**src/rtl/pipe_stage_reg_if.sv**
```systemverilog
// Payload handshake between a producing stage, the stage register and the consuming stage.
// The producer offers in_data/in_valid every cycle; the register forwards them one edge later as
// out_data/out_valid unless the stall vector holds or bubbles the boundary. There is no back-pressure
// wire: stalling is decided centrally by the stall vector, so valid never waits on a ready.
interface pipe_stage_reg_if #(
  parameter int DATA_W = 64
);
  logic [DATA_W-1:0] in_data;
  logic              in_valid;
  logic [DATA_W-1:0] out_data;
  logic              out_valid;
  logic              out_held;

  modport master (
    output in_data,
    output in_valid,
    input  out_data,
    input  out_valid,
    input  out_held
  );

  modport slave (
    input  in_data,
    input  in_valid,
    output out_data,
    output out_valid,
    output out_held
  );
endinterface

```
**src/rtl/pipe_stage_reg.sv**
```systemverilog
// Inter-stage pipeline register with valid bit, hold/bubble/flush control, sticky stall-vector
// consistency flag and saturating hold/bubble performance counters.
module pipe_stage_reg #(
  parameter int                  DATA_W     = 64,
  parameter int                  STALL_W    = 6,
  parameter int                  STAGE      = 1,
  parameter logic [DATA_W-1:0]   RESET_VAL  = 64'h0000_3000_0000_3000,
  parameter logic [DATA_W-1:0]   BUBBLE_VAL = '0,
  parameter int                  CNT_W      = 16
) (
  input  logic               clk,
  input  logic               rst_n,
  pipe_stage_reg_if.slave    bus,
  input  logic [STALL_W-1:0] stall,
  input  logic               flush,
  input  logic               perf_clr,
  output logic [CNT_W-1:0]   hold_cnt,
  output logic [CNT_W-1:0]   bubble_cnt,
  output logic               err_stall
);

  generate
    if (DATA_W < 1) begin : g_bad_data_w
      $error("pipe_stage_reg: DATA_W must be >= 1");
    end
    if (CNT_W < 1) begin : g_bad_cnt_w
      $error("pipe_stage_reg: CNT_W must be >= 1");
    end
    if (STAGE < 0 || STAGE > STALL_W - 2) begin : g_bad_stage
      $error("pipe_stage_reg: STAGE must satisfy 0 <= STAGE <= STALL_W-2");
    end
  endgenerate

  typedef enum logic [1:0] {
    ACT_ADVANCE = 2'd0,
    ACT_HOLD    = 2'd1,
    ACT_BUBBLE  = 2'd2,
    ACT_FLUSH   = 2'd3
  } action_e;

  localparam logic [CNT_W-1:0] CNT_MAX = '1;

  logic s_stall;
  logic n_stall;
  logic illegal_stall;
  logic unused_stall;

  assign s_stall       = stall[STAGE];
  assign n_stall       = stall[STAGE+1];
  assign illegal_stall = !s_stall && n_stall;
  // Only two bits of the shared vector matter at this boundary.
  assign unused_stall  = ^stall;

  action_e           action;
  logic [DATA_W-1:0] data_d;
  logic              valid_d;
  logic              held_d;
  logic [CNT_W-1:0]  hold_cnt_d;
  logic [CNT_W-1:0]  bubble_cnt_d;
  logic              err_stall_d;

  always_comb begin
    action = ACT_ADVANCE;
    if (flush)                   action = ACT_FLUSH;
    else if (s_stall && !n_stall) action = ACT_BUBBLE;
    else if (s_stall && n_stall)  action = ACT_HOLD;
  end

  always_comb begin
    data_d  = bus.out_data;
    valid_d = bus.out_valid;
    held_d  = 1'b0;
    unique case (action)
      ACT_FLUSH, ACT_BUBBLE: begin
        data_d  = BUBBLE_VAL;
        valid_d = 1'b0;
      end
      ACT_HOLD: held_d = 1'b1;
      default: begin
        data_d  = bus.in_data;
        valid_d = bus.in_valid;
      end
    endcase
  end

  // A clear wins over any increment landing in the same cycle; the datapath is unaffected by it.
  always_comb begin
    hold_cnt_d   = hold_cnt;
    bubble_cnt_d = bubble_cnt;
    err_stall_d  = err_stall | illegal_stall;
    if (perf_clr) begin
      hold_cnt_d   = '0;
      bubble_cnt_d = '0;
      err_stall_d  = 1'b0;
    end else begin
      if (action == ACT_HOLD && hold_cnt != CNT_MAX)
        hold_cnt_d = hold_cnt + 1'b1;
      if (action == ACT_BUBBLE && bubble_cnt != CNT_MAX)
        bubble_cnt_d = bubble_cnt + 1'b1;
    end
  end

  always_ff @(posedge clk or negedge rst_n) begin
    if (!rst_n) begin
      bus.out_data  <= RESET_VAL;
      bus.out_valid <= 1'b0;
      bus.out_held  <= 1'b0;
      hold_cnt      <= '0;
      bubble_cnt    <= '0;
      err_stall     <= 1'b0;
    end else begin
      bus.out_data  <= data_d;
      bus.out_valid <= valid_d;
      bus.out_held  <= held_d;
      hold_cnt      <= hold_cnt_d;
      bubble_cnt    <= bubble_cnt_d;
      err_stall     <= err_stall_d;
    end
  end

endmodule

```
**src/flat_wrapper.sv**
```systemverilog
// flat-port wrapper written by rule: the top's interface ports become plain ports
module pipe_stage_reg_flat 
#(
  parameter int                  DATA_W     = 64,
  parameter int                  STALL_W    = 6,
  parameter int                  STAGE      = 1,
  parameter logic [DATA_W-1:0]   RESET_VAL  = 64'h0000_3000_0000_3000,
  parameter logic [DATA_W-1:0]   BUBBLE_VAL = '0,
  parameter int                  CNT_W      = 16
)
  (clk, rst_n, stall, flush, perf_clr, hold_cnt, bubble_cnt, err_stall, bus_in_data, bus_in_valid, bus_out_data, bus_out_valid, bus_out_held);
  pipe_stage_reg_if #(.DATA_W(DATA_W)) bus_i ();
  input  logic clk;
  input  logic rst_n;
  input  logic [STALL_W-1:0] stall;
  input  logic flush;
  input  logic perf_clr;
  output logic [CNT_W-1:0] hold_cnt;
  output logic [CNT_W-1:0] bubble_cnt;
  output logic err_stall;
  input wire logic [$bits(bus_i.in_data)-1:0] bus_in_data;
  input wire logic [$bits(bus_i.in_valid)-1:0] bus_in_valid;
  output wire logic [$bits(bus_i.out_data)-1:0] bus_out_data;
  output wire logic [$bits(bus_i.out_valid)-1:0] bus_out_valid;
  output wire logic [$bits(bus_i.out_held)-1:0] bus_out_held;
  assign bus_i.in_data = bus_in_data;
  assign bus_i.in_valid = bus_in_valid;
  assign bus_out_data = bus_i.out_data;
  assign bus_out_valid = bus_i.out_valid;
  assign bus_out_held = bus_i.out_held;
  pipe_stage_reg #(.DATA_W(DATA_W), .STALL_W(STALL_W), .STAGE(STAGE), .RESET_VAL(RESET_VAL), .BUBBLE_VAL(BUBBLE_VAL), .CNT_W(CNT_W)) u_core (.clk(clk), .rst_n(rst_n), .bus(bus_i), .stall(stall), .flush(flush), .perf_clr(perf_clr), .hold_cnt(hold_cnt), .bubble_cnt(bubble_cnt), .err_stall(err_stall));
endmodule
```
**config.mk**
```make
export PLATFORM = asap7
export DESIGN_NAME = pipe_stage_reg_flat
export DESIGN_NICKNAME = d
export VERILOG_FILES = /design/src/rtl/pipe_stage_reg_if.sv /design/src/rtl/pipe_stage_reg.sv /design/src/flat_wrapper.sv
export SDC_FILE = /design/constraint.sdc
export NUM_CORES = 1
export LEC_CHECK = 0
export ABC_AREA = 1
export BUFFER_PORTS_ARGS = -buffer_cell BUFx4_ASAP7_75t_R
export CAP_MARGIN = 5
export CORE_MARGIN = 2
export CORE_UTILIZATION = 57
export CORNER = TC
export DETAILED_ROUTE_END_ITERATION = 16
export PLACE_DENSITY = 0.95
export SYNTH_ARGS = -nofsm -noshare
export SYNTH_HDL_FRONTEND = slang
export SYNTH_SLANG_ARGS = --single-unit
```
**constraint.sdc**
```tcl
# times in ps, capacitances in fF
create_clock -name clk -period 630 [get_ports clk]
set_clock_uncertainty 20 [all_clocks]
set_input_delay 31.5 -clock clk [delete_from_list [all_inputs] [get_ports clk]]
set_output_delay 31.5 -clock clk [all_outputs]
set_load 1 [all_outputs]
```
==> results of run 1 <==
[per-stage QoR]
stage	util, %	setup slack, ps
final	84.2	250
after detailed placement	74.7	243
after global placement	74.5	243
after floorplan	-	324
after global routing	84.2	241
after CTS	83.8	237
[area by class of cell]
class	instances	share of cell area [%]
clock buffer	13	1.41
clock inverter	3	0.494
inverter	114	4.68
multi-input combinational	270	27.3
sequential	99	34.3
tap	84	2.24
tie	99	3.96
timing repair buffer	312	25.6
[kinds of logic (layout without fill, tap and decap cells)]
group | after synthesis | in the layout
buf+inv | 148 | 442
compound gates | 119 | 119
other cells | 1 | 99
flops | 99 | 99
simple gates | 142 | 142
xor+xnor | 9 | 9
[critical path: stages, from the launching register on]
cell	delay, ps
DFFASRHQNx1	85
NOR2x1	32
NAND2x2	28
NOR2x2	24
AOI21x1	43
BUFx6f	36
BUFx6f	24
INVx4	12
NAND2x2	35
AOI21x1	22
[routing by layer]
layer | wire, µm | part of all wire [%]
M6 | 0 | 0
M2 | 648 | 28
M5 | 131 | 5.6
M7 | 4 | 0.17
M4 | 419 | 18
M3 | 1150 | 49
[worst max path at each step]
| stage | from | end | depth (start not counted) |
|---|---|---|---|
| after floorplan | u_core.bubble_cnt[1] | u_core.bubble_cnt[12] | 7 |
| after global placement | u_core.bubble_cnt[1] | u_core.bubble_cnt[12] | 7 |
| after detailed placement | u_core.hold_cnt[1] | u_core.hold_cnt[13] | 7 |
| after CTS | u_core.hold_cnt[1] | u_core.hold_cnt[13] | 7 |
| after global routing | u_core.bubble_cnt[1] | u_core.bubble_cnt[11] | 9 |
| final | u_core.bubble_cnt[3] | u_core.bubble_cnt[14] | 9 |
[where the power goes]
| group | internal (W) | switching [W] |
|---|---|---|
| Clock | 0.0000480 | 0.0000655 |
| Combinational | 0.0000494 | 0.0000474 |
| Sequential | 0.000131 | 0.00000835 |
| Total | 0.000229 | 0.000121 |
[cell usage in the layout, fill, tap and decap left out, types with 3 or more instances in the layout]
cell and count:
NAND2x2 5, AND3x1 4, OR3x1 4, AND2x2 8
INVx2 4, DFFASRHQNx1 99, NAND3x1 8, TIEHIx1 99
INVx1 108, AO21x1 5, NAND2x1 44, BUFx4 178
NOR3x1 13, BUFx3 3, AO32x1 65, NOR2x2 5
NOR2x1 51, BUFx2 138, OAI21x1 15, AOI21x1 31
XOR2x2 9
[state kept, by name (all words and copies together) (netlist names)]
signal	flops
u_core.bubble_cnt	16
u_core.bus.out_held	1
u_core.err_stall	1
u_core.bus.out_valid	1
u_core.hold_cnt	16
u_core.bus.out_data	64
==> flow_metrics.env, run 1 <==
export IMPL_cts_root_buf="BUFx4"
export IMPL_maxSlewHeadroom_pct=17.5
export IMPL_syn2layout_area_growth_pct=44.4
export IMPL_dr_first_iter_drc_count=197
export IMPL_fin_crit_ps=380
export IMPL_p_total_w=0.000350
export IMPL_synth_compound_area_share_pct=18.3
export IMPL_rrSetupSlack_ps=250
export IMPL_fmax_ghz=2.63
export IMPL_synth_common_cells="109 x INVx1, 99 x DFFASRHQNx1, 65 x AO32x1"
export IMPL_peakVddDrop_mv=1.73
export IMPL_crit_arrival_ps=419
export IMPL_cts_setup_buffers=0
export IMPL_ys_warn_count=1
export IMPL_synth_area_leaders="DFFASRHQNx1 50%, AO32x1 10%, INVx1 6.3%"
export IMPL_grt_util_m4_pct=6.75
export IMPL_antenna_cells=0
export IMPL_cts_clk_slew_worst_paths_ps=32
export IMPL_ys_ff_latch=99
export IMPL_seq_area_um2=37.5
export IMPL_synth_xor_area_share_pct=1.91
export IMPL_drv_cap=0
export IMPL_clockBufferDepth=2
export IMPL_dp_cells=840
export IMPL_cts_buffers=9
export IMPL_synth_area_leader_cell="DFFASRHQNx1"
export IMPL_r2r_end="u_core.bubble_cnt[14]"
export IMPL_n_fill_cell=455
export IMPL_top_usage_layer="M3"
export IMPL_rsz0062_at_grt="no"
export IMPL_fin_tns_setup_ps=0
export IMPL_netlist_area_um2=75.7
export IMPL_drc=0
export IMPL_hold_buffers=133
export IMPL_fp_coreArea_um2=130
export IMPL_drive_above_1_share_pct=40.0
export IMPL_yosysUniqueCellTypes=28
export IMPL_synthCells=518
export IMPL_leakagePower_nw=80.3
export IMPL_synth_top_cell_area_share_pct=49.6
export IMPL_vias_per_cell=6.91
export IMPL_post_cts_resized=0
export IMPL_clk_latency_ps=69
export IMPL_outcome="complete, no violations"
export IMPL_grt_max_degree=100
export IMPL_finish_instance_area_um2=109
export IMPL_ant_nets=0
export IMPL_hold_path_class="input pin to register"
export IMPL_synthMostInstantiatedCell="INVx1"
export IMPL_nets=980
export IMPL_cts_sinks=99
export IMPL_track_usage_pct=11.5
export IMPL_hold_end="u_core.bus.out_data[50]"
export IMPL_timing_hold_ws_ps=4.00
export IMPL_critical_path_class="register to register"
export IMPL_r2r_cells=9
export IMPL_fin_crit_sh_pct=60.4
export IMPL_synth_comb_area_leader="simple AND/OR/NAND/NOR gates"
export IMPL_groute_layer_m3_usage_pct=23.0
export IMPL_rows=42
export IMPL_die_w_um=15.5
export IMPL_power_density_nw_per_um2=3200
export IMPL_grt_pass1_vias=6408
export IMPL_start_util_pct=58.3
export IMPL_wire_per_inst_um=2.37
export IMPL_dpl_instance_area_um2=97.0
export IMPL_yosys_area_share_simple_pct=19.2
export IMPL_synth_ff_type="DFFASRHQNx1"
export IMPL_multi_input_area_um2=29.8
export IMPL_cts_tree="built"
export IMPL_finalMaxSlewViolations=0
export IMPL_cp_required_ps=669
export IMPL_worstMarginPinSlew_ps=264
export IMPL_grt_use_m2_pct=22.2
export IMPL_grt_first_pass_wirelength_mm=3.57
export IMPL_holdPathStages=4
export IMPL_routed_wl_mm=2.36
export IMPL_hpwl_mm=1.44
export IMPL_vias=6867
export IMPL_crit_path_end_kind="register"
export IMPL_stdcell_count=994
export IMPL_synthArstFlopShare_pct=100
export IMPL_worstPathMaxFanout=11
export IMPL_drt_pass1_iter_count=4
export IMPL_portBuffers=169
export IMPL_r2r_start="u_core.bubble_cnt[3]"
export IMPL_htree_num_levels=3
export IMPL_synth_avg_cell_area_um2=0.146
export IMPL_overflow=0
export IMPL_fp_dieH_um=15.5
export IMPL_hold_path_startpoint="bus_in_data[50]"
export IMPL_worst_setup_path_start_kind="register"
export IMPL_setup_viol=0
export IMPL_synth_fa_ha_area_share_pct=0
export IMPL_hold_viol_final=0
export IMPL_die_area_um2=241
export IMPL_io_pins=174
export IMPL_gpl_final_weighted_congestion=0.567
export IMPL_yosysSeqAreaShare_pct=49.6
Power figures use the tool's default switching activity.
==> run 2, diff against run 1 <==
--- a/config.mk
+++ b/config.mk
@@ -9,10 +9,10 @@
 export BUFFER_PORTS_ARGS = -buffer_cell BUFx4_ASAP7_75t_R
 export CAP_MARGIN = 5
 export CORE_MARGIN = 2
-export CORE_UTILIZATION = 57
+export CORE_UTILIZATION = 53
 export CORNER = TC
 export DETAILED_ROUTE_END_ITERATION = 16
-export PLACE_DENSITY = 0.95
+export PLACE_DENSITY = 0.91
 export SYNTH_ARGS = -nofsm -noshare
 export SYNTH_HDL_FRONTEND = slang
 export SYNTH_SLANG_ARGS = --single-unit
==> constraint.sdc (replaced) <==
# times in ps, capacitances in fF
create_clock -name clk -period 385 [get_ports clk]
set_clock_uncertainty 20 [all_clocks]
set_input_delay 19.25 -clock clk [delete_from_list [all_inputs] [get_ports clk]]
set_output_delay 19.25 -clock clk [all_outputs]
set_load 1 [all_outputs]
==> run 2 against run 1 <==
Sequential power grew 64%. First-iteration DRC count grew 70%. Final cell count grew 7.6%. Via count grew 6.7%. Largest cell class unchanged. Core utilization shrank 0.72 points. Clock-buffer cell count shrank 1.
==> flow_metrics.env, run 2 (synthesis results as in run 1) <==
export IMPL_outcome="complete, no violations"
export IMPL_wire_per_inst_um=2.44
export IMPL_r2r_cells=8
export IMPL_drc=0
export IMPL_drive_above_1_share_pct=44.5
export IMPL_n_fill_cell=516
export IMPL_ant_nets=0
export IMPL_cts_clk_slew_worst_paths_ps=30
export IMPL_cts_buffers=9
export IMPL_largest_reg_flops=64
export IMPL_clkPwrFrac_pct=33.1
export IMPL_m3_length_mm=1.26
export IMPL_grt_max_degree=74
export IMPL_fp_dieH_um=15.9
export IMPL_final_cell_mix="203 x BUFx2, 178 x BUFx4, 108 x INVx1"
export IMPL_hold_path_startpoint="perf_clr"
export IMPL_sw_frac_of_total_pct=35.5
export IMPL_layout_commonest_cell="BUFx2"
export IMPL_stdcell_count=1070
export IMPL_start_util_pct=54.9
export IMPL_crit_path_end_kind="register"
export IMPL_hold_buffers=174
export IMPL_fin_crit_ps=346
export IMPL_r2r_start="u_core.hold_cnt[0]"
export IMPL_cts_tree="built"
export IMPL_grt_pass1_vias=6555
export IMPL_dp_cells=850
export IMPL_holdPathStages=4
export IMPL_p_total_w=0.000599
export IMPL_cts_sinks=99
export IMPL_fin_crit_sh_pct=89.8
export IMPL_seqPwrFrac_pct=38.2
export IMPL_portBuffers=169
export IMPL_rows=43
export IMPL_hold_end="u_core.hold_cnt[2]"
export IMPL_cp_required_ps=425
export IMPL_hold_viol_final=0
export IMPL_nets=1054
export IMPL_startpoint="u_core.hold_cnt[0]"
export IMPL_worstMarginPinSlew_ps=159
export IMPL_leakagePower_nw=88.1
export IMPL_critical_path_class="register to register"
export IMPL_io_pins=174
export IMPL_power_density_nw_per_um2=5210
export IMPL_fmax_ghz=2.89
export IMPL_antenna_cells=0
export IMPL_rsz0062_at_grt="no"
export IMPL_clockBufferDepth=2
export IMPL_hpwl_mm=1.43
export IMPL_crit_arrival_ps=385
export IMPL_largest_register="u_core.bus.out_data"
export IMPL_die_w_um=15.9
export IMPL_internal_power_w=0.000386
export IMPL_maxSlewHeadroom_pct=50.3
export IMPL_dr_first_iter_drc_count=334
export IMPL_grt_first_pass_wirelength_mm=3.67
export IMPL_place_ws_ps=49.7
export IMPL_comb_power_share_pct=28.7
export IMPL_largestRegisters="u_core.bus.out_data (64), u_core.bubble_cnt (16), u_core.hold_cnt (16)"
export IMPL_gpl_final_weighted_congestion=0.555
export IMPL_wl_m4_um=515
export IMPL_drt_pass1_iter_count=4
export IMPL_rrSetupSlack_ps=39
export IMPL_track_usage_pct=11.6
export IMPL_vias_per_cell=6.84
export IMPL_routed_wl_mm=2.61
export IMPL_overflow=0
export IMPL_htree_num_levels=3
export IMPL_clk_latency_ps=68
export IMPL_peakVddDrop_mv=2.97
export IMPL_syn2layout_area_growth_pct=52.1
export IMPL_worstPathMaxFanout=11
export IMPL_setup_viol=0
export IMPL_cts_setup_buffers=0
export IMPL_wl_m2_um=693
export IMPL_vias=7324
export IMPL_post_cts_resized=0
export IMPL_drv_cap=0
export IMPL_worst_setup_path_start_kind="register"
export IMPL_p_switching_w=0.000213
export IMPL_cts_root_buf="BUFx4"
export IMPL_fin_ws_ps=39.4
export IMPL_finalMaxSlewViolations=0
export IMPL_hold_path_class="input pin to register"
export IMPL_fp_coreArea_um2=138
export IMPL_fin_tns_setup_ps=0
export IMPL_die_area_um2=254
export IMPL_r2r_end="u_core.hold_cnt[7]"
run 2: cell count changes in the layout (fill, tap and decap cells not counted), sizes merged:
cell	delta
BUF	+73
CKINVDC	+1
run 2: how the worst max path moves through the flow:
| stage | end | slack, ps |
|---|---|---|
| floorplan | u_core.bubble_cnt[12] | 79 |
| global placement | u_core.hold_cnt[8] | 53 |
| detailed placement | u_core.bubble_cnt[10] | 50 |
| CTS | u_core.hold_cnt[11] | 42 |
| global route | u_core.hold_cnt[11] | 30 |
| finish | u_core.hold_cnt[7] | 39 |
run 2: power groups by stage:
| stage | registers (W) | clock network, W | logic (W) |
|---|---|---|---|
| after floorplan | 0.000232 | 0 | 0.0000742 |
| after global placement | 0.000234 | 0 | 0.000129 |
| after detailed placement | 0.000234 | 0 | 0.000130 |
| after CTS | 0.000228 | 0.000193 | 0.000159 |
| after global routing | 0.000230 | 0.000205 | 0.000178 |
| final | 0.000229 | 0.000199 | 0.000172 |
run 2: worst max-delay path: stages (launching register included):
cell and delay (ps):
DFFASRHQNx1 77, NOR2x2 31, NAND2x2 30, NOR2x2 23, AOI21x1 44, BUFx6f 36, INVx3 13, NAND2x2 37
AOI21x1 21
run 2: cell type report:
| type | instances | area, µm² | area share (%) |
|---|---|---|---|
| sequential | 99 | 37.5 | 32.6 |
| timing repair buffer | 386 | 33.5 | 29.1 |
| multi-input combinational | 270 | 29.8 | 25.9 |
| inverter | 114 | 5.12 | 4.44 |
| tie | 99 | 4.33 | 3.76 |
| tap | 86 | 2.51 | 2.18 |
| clock buffer | 12 | 1.53 | 1.33 |
| clock inverter | 4 | 0.846 | 0.734 |
run 2: routing by layer:
layer  vias up  GRT usage, %
M1        2510             -
M2        3795          22.5
M3         871          23.7
M4         146          6.85
M5           2          3.66
M6           0             0
M7           -             0
run 2: metrics by stage:
stage	util, %	hold slack, ps	area [µm²]
2_1_floorplan	-	-27.4	80.0
3_3_place_gp	70.9	34.4	97.8
3_5_place_dp	70.9	34.7	97.8
4_1_cts	81.8	-41.5	113
5_1_grt	83.5	3.44	115
6_report	83.5	4.58	115
==> run 3, diff against run 2 <==
--- a/config.mk
+++ b/config.mk
@@ -9,10 +9,11 @@
 export BUFFER_PORTS_ARGS = -buffer_cell BUFx4_ASAP7_75t_R
 export CAP_MARGIN = 5
 export CORE_MARGIN = 2
-export CORE_UTILIZATION = 53
+export CORE_UTILIZATION = 55
 export CORNER = TC
+export CTS_BUF_LIST = BUFx2_ASAP7_75t_R BUFx4_ASAP7_75t_R BUFx8_ASAP7_75t_R
 export DETAILED_ROUTE_END_ITERATION = 16
-export PLACE_DENSITY = 0.91
+export PLACE_DENSITY = 0.93
 export SYNTH_ARGS = -nofsm -noshare
 export SYNTH_HDL_FRONTEND = slang
 export SYNTH_SLANG_ARGS = --single-unit
==> run 3 against run 2 <==
Via count rose by 2.2%. Largest cell class unchanged. Critical endpoint is now u_core.bubble_cnt[7]. Non-clock buffer count is the same. Sequential power hardly changed.
==> flow_metrics.env, run 3 (synthesis results as in run 1) <==
export IMPL_drt_pass1_iter_count=4
export IMPL_final_cell_mix="204 x BUFx2, 178 x BUFx4, 108 x INVx1"
export IMPL_clockBufferDepth=2
export IMPL_hold_viol_final=0
export IMPL_nets=1054
export IMPL_vias=7485
export IMPL_io_pins=174
export IMPL_worstMarginPinSlew_ps=155
export IMPL_grt_first_pass_wirelength_mm=3.79
export IMPL_drc=0
export IMPL_fp_dieH_um=15.7
export IMPL_clkPwrFrac_pct=28.9
export IMPL_grt_max_degree=72
export IMPL_syn2layout_area_growth_pct=51.0
export IMPL_cts_tree="built"
export IMPL_ant_nets=0
export IMPL_fin_crit_sh_pct=89.7
export IMPL_outcome="complete, no violations"
export IMPL_m3_length_mm=1.36
export IMPL_fp_coreArea_um2=132
export IMPL_portBuffers=169
export IMPL_hold_buffers=174
export IMPL_crit_arrival_ps=374
export IMPL_layout_commonest_cell="BUFx2"
export IMPL_critical_path_class="register to register"
export IMPL_stdcell_count=1067
export IMPL_largest_reg_flops=64
export IMPL_crit_path_end_kind="register"
export IMPL_grt_pass1_vias=6670
export IMPL_post_cts_resized=0
export IMPL_antenna_cells=0
export IMPL_cts_buffers=9
export IMPL_dp_cells=847
export IMPL_internal_power_w=0.000354
export IMPL_clk_latency_ps=68
export IMPL_wl_m2_um=708
export IMPL_p_switching_w=0.000213
export IMPL_cts_setup_buffers=0
export IMPL_worstPathMaxFanout=8
export IMPL_die_w_um=15.7
export IMPL_leakagePower_nw=87.1
export IMPL_vias_per_cell=7.01
export IMPL_start_util_pct=57.2
export IMPL_seqPwrFrac_pct=40.4
export IMPL_rsz0062_at_grt="no"
export IMPL_overflow=0
export IMPL_comb_power_share_pct=30.8
export IMPL_maxSlewHeadroom_pct=51.6
export IMPL_wire_per_inst_um=2.64
export IMPL_rows=42
export IMPL_fin_crit_ps=345
export IMPL_routed_wl_mm=2.82
export IMPL_fmax_ghz=2.90
export IMPL_largest_register="u_core.bus.out_data"
export IMPL_die_area_um2=247
export IMPL_cts_root_buf="BUFx4"
export IMPL_htree_num_levels=3
export IMPL_setup_viol=0
export IMPL_top_layer="M6"
export IMPL_finalMaxSlewViolations=0
export IMPL_gpl_final_weighted_congestion=0.562
export IMPL_worst_setup_path_start_kind="register"
export IMPL_sw_frac_of_total_pct=37.5
export IMPL_cp_required_ps=413
export IMPL_hold_path_class="input pin to register"
export IMPL_track_usage_pct=12.3
export IMPL_n_fill_cell=461
export IMPL_hpwl_mm=1.47
export IMPL_wl_m4_um=567
export IMPL_cts_sinks=99
export IMPL_peakVddDrop_mv=2.77
export IMPL_largestRegisters="u_core.bus.out_data (64), u_core.bubble_cnt (16), u_core.hold_cnt (16)"
export IMPL_drive_above_1_share_pct=44.5
export IMPL_drv_cap=0
export IMPL_power_density_nw_per_um2=4960
export IMPL_cts_clk_slew_worst_paths_ps=31
export IMPL_dr_first_iter_drc_count=261
export IMPL_fin_tns_setup_ps=0
[run 3: cell count changes in the layout (fill, tap and decap cells not counted)]
| cell | change |
|---|---|
| INVx3 | +1 |
| BUFx3 | -1 |
| CKINVDCx5p33 | -1 |
| BUFx2 | +1 |
| BUFx10 | -3 |
| INVx2 | +2 |
| INVx5 | +1 |
| INVx6 | -1 |
[run 3: stage by stage]
step                      hold slack, ps  power, W  worst slack [ps]  util, %  area (µm²)
final                               4.04  0.000567              39.7     86.4         114
after global routing                5.29  0.000579              25.7     86.4         114
after CTS                          -40.0  0.000543              45.1     84.6         112
after detailed placement            34.9  0.000365              46.6     73.8        97.6
after global placement              34.5  0.000362              53.0     73.8        97.6
after floorplan                    -27.4  0.000306              79.0        -        80.0
[run 3: power groups by stage]
stage | combinational, W | sequential (W) | clock [W]
5_1_grt | 0.000180 | 0.000230 | 0.000169
2_1_floorplan | 0.0000742 | 0.000232 | 0
4_1_cts | 0.000160 | 0.000228 | 0.000155
3_3_place_gp | 0.000128 | 0.000234 | 0
3_5_place_dp | 0.000131 | 0.000234 | 0
6_report | 0.000175 | 0.000229 | 0.000164
[run 3: path summary, 6_finish.rpt]
kind | startpoint | end | slack [ps] | cells past startpoint
max | u_core.bubble_cnt[0] | u_core.bubble_cnt[7] | 40 | 7
min | perf_clr | u_core.hold_cnt[2] | 4 | 4
max reg2reg | u_core.bubble_cnt[0] | u_core.bubble_cnt[7] | 40 | 7
min reg2reg | u_core.hold_cnt[1] | u_core.hold_cnt[1] | 46 | 1
max in group asynchronous | rst_n | u_core.bus.out_data[60] | 268 | 6
min in group asynchronous | rst_n | u_core.bus.out_data[25] | 14 | 6
[run 3: critical path, cell delays in order, from the launching register on]
cell,delay (ps)
DFFASRHQNx1,84
NOR2x2,30
NAND2x2,28
NOR2x2,23
AOI21x1,52
BUFx3,46
NOR3x1,18
AOI21x1,20
[run 3: layer usage]
layer  vias up  GRT usage (%)
M1        2509              -
M2        3799           23.1
M3        1017           24.3
M4         158           7.82
M5           2           5.21
M6           0              0
M7           -              0
[run 3: final cells by class]
type	count	area (µm²)	share of cell area (%)
Inverter	114	5.12	4.48
Clock inverter	6	0.700	0.612
Tie cell	99	4.33	3.79
Multi-Input combinational cell	270	29.8	26.1
Clock buffer	9	0.919	0.804
Tap cell	84	2.45	2.14
Sequential cell	99	37.5	32.8
Timing Repair Buffer	386	33.5	29.3
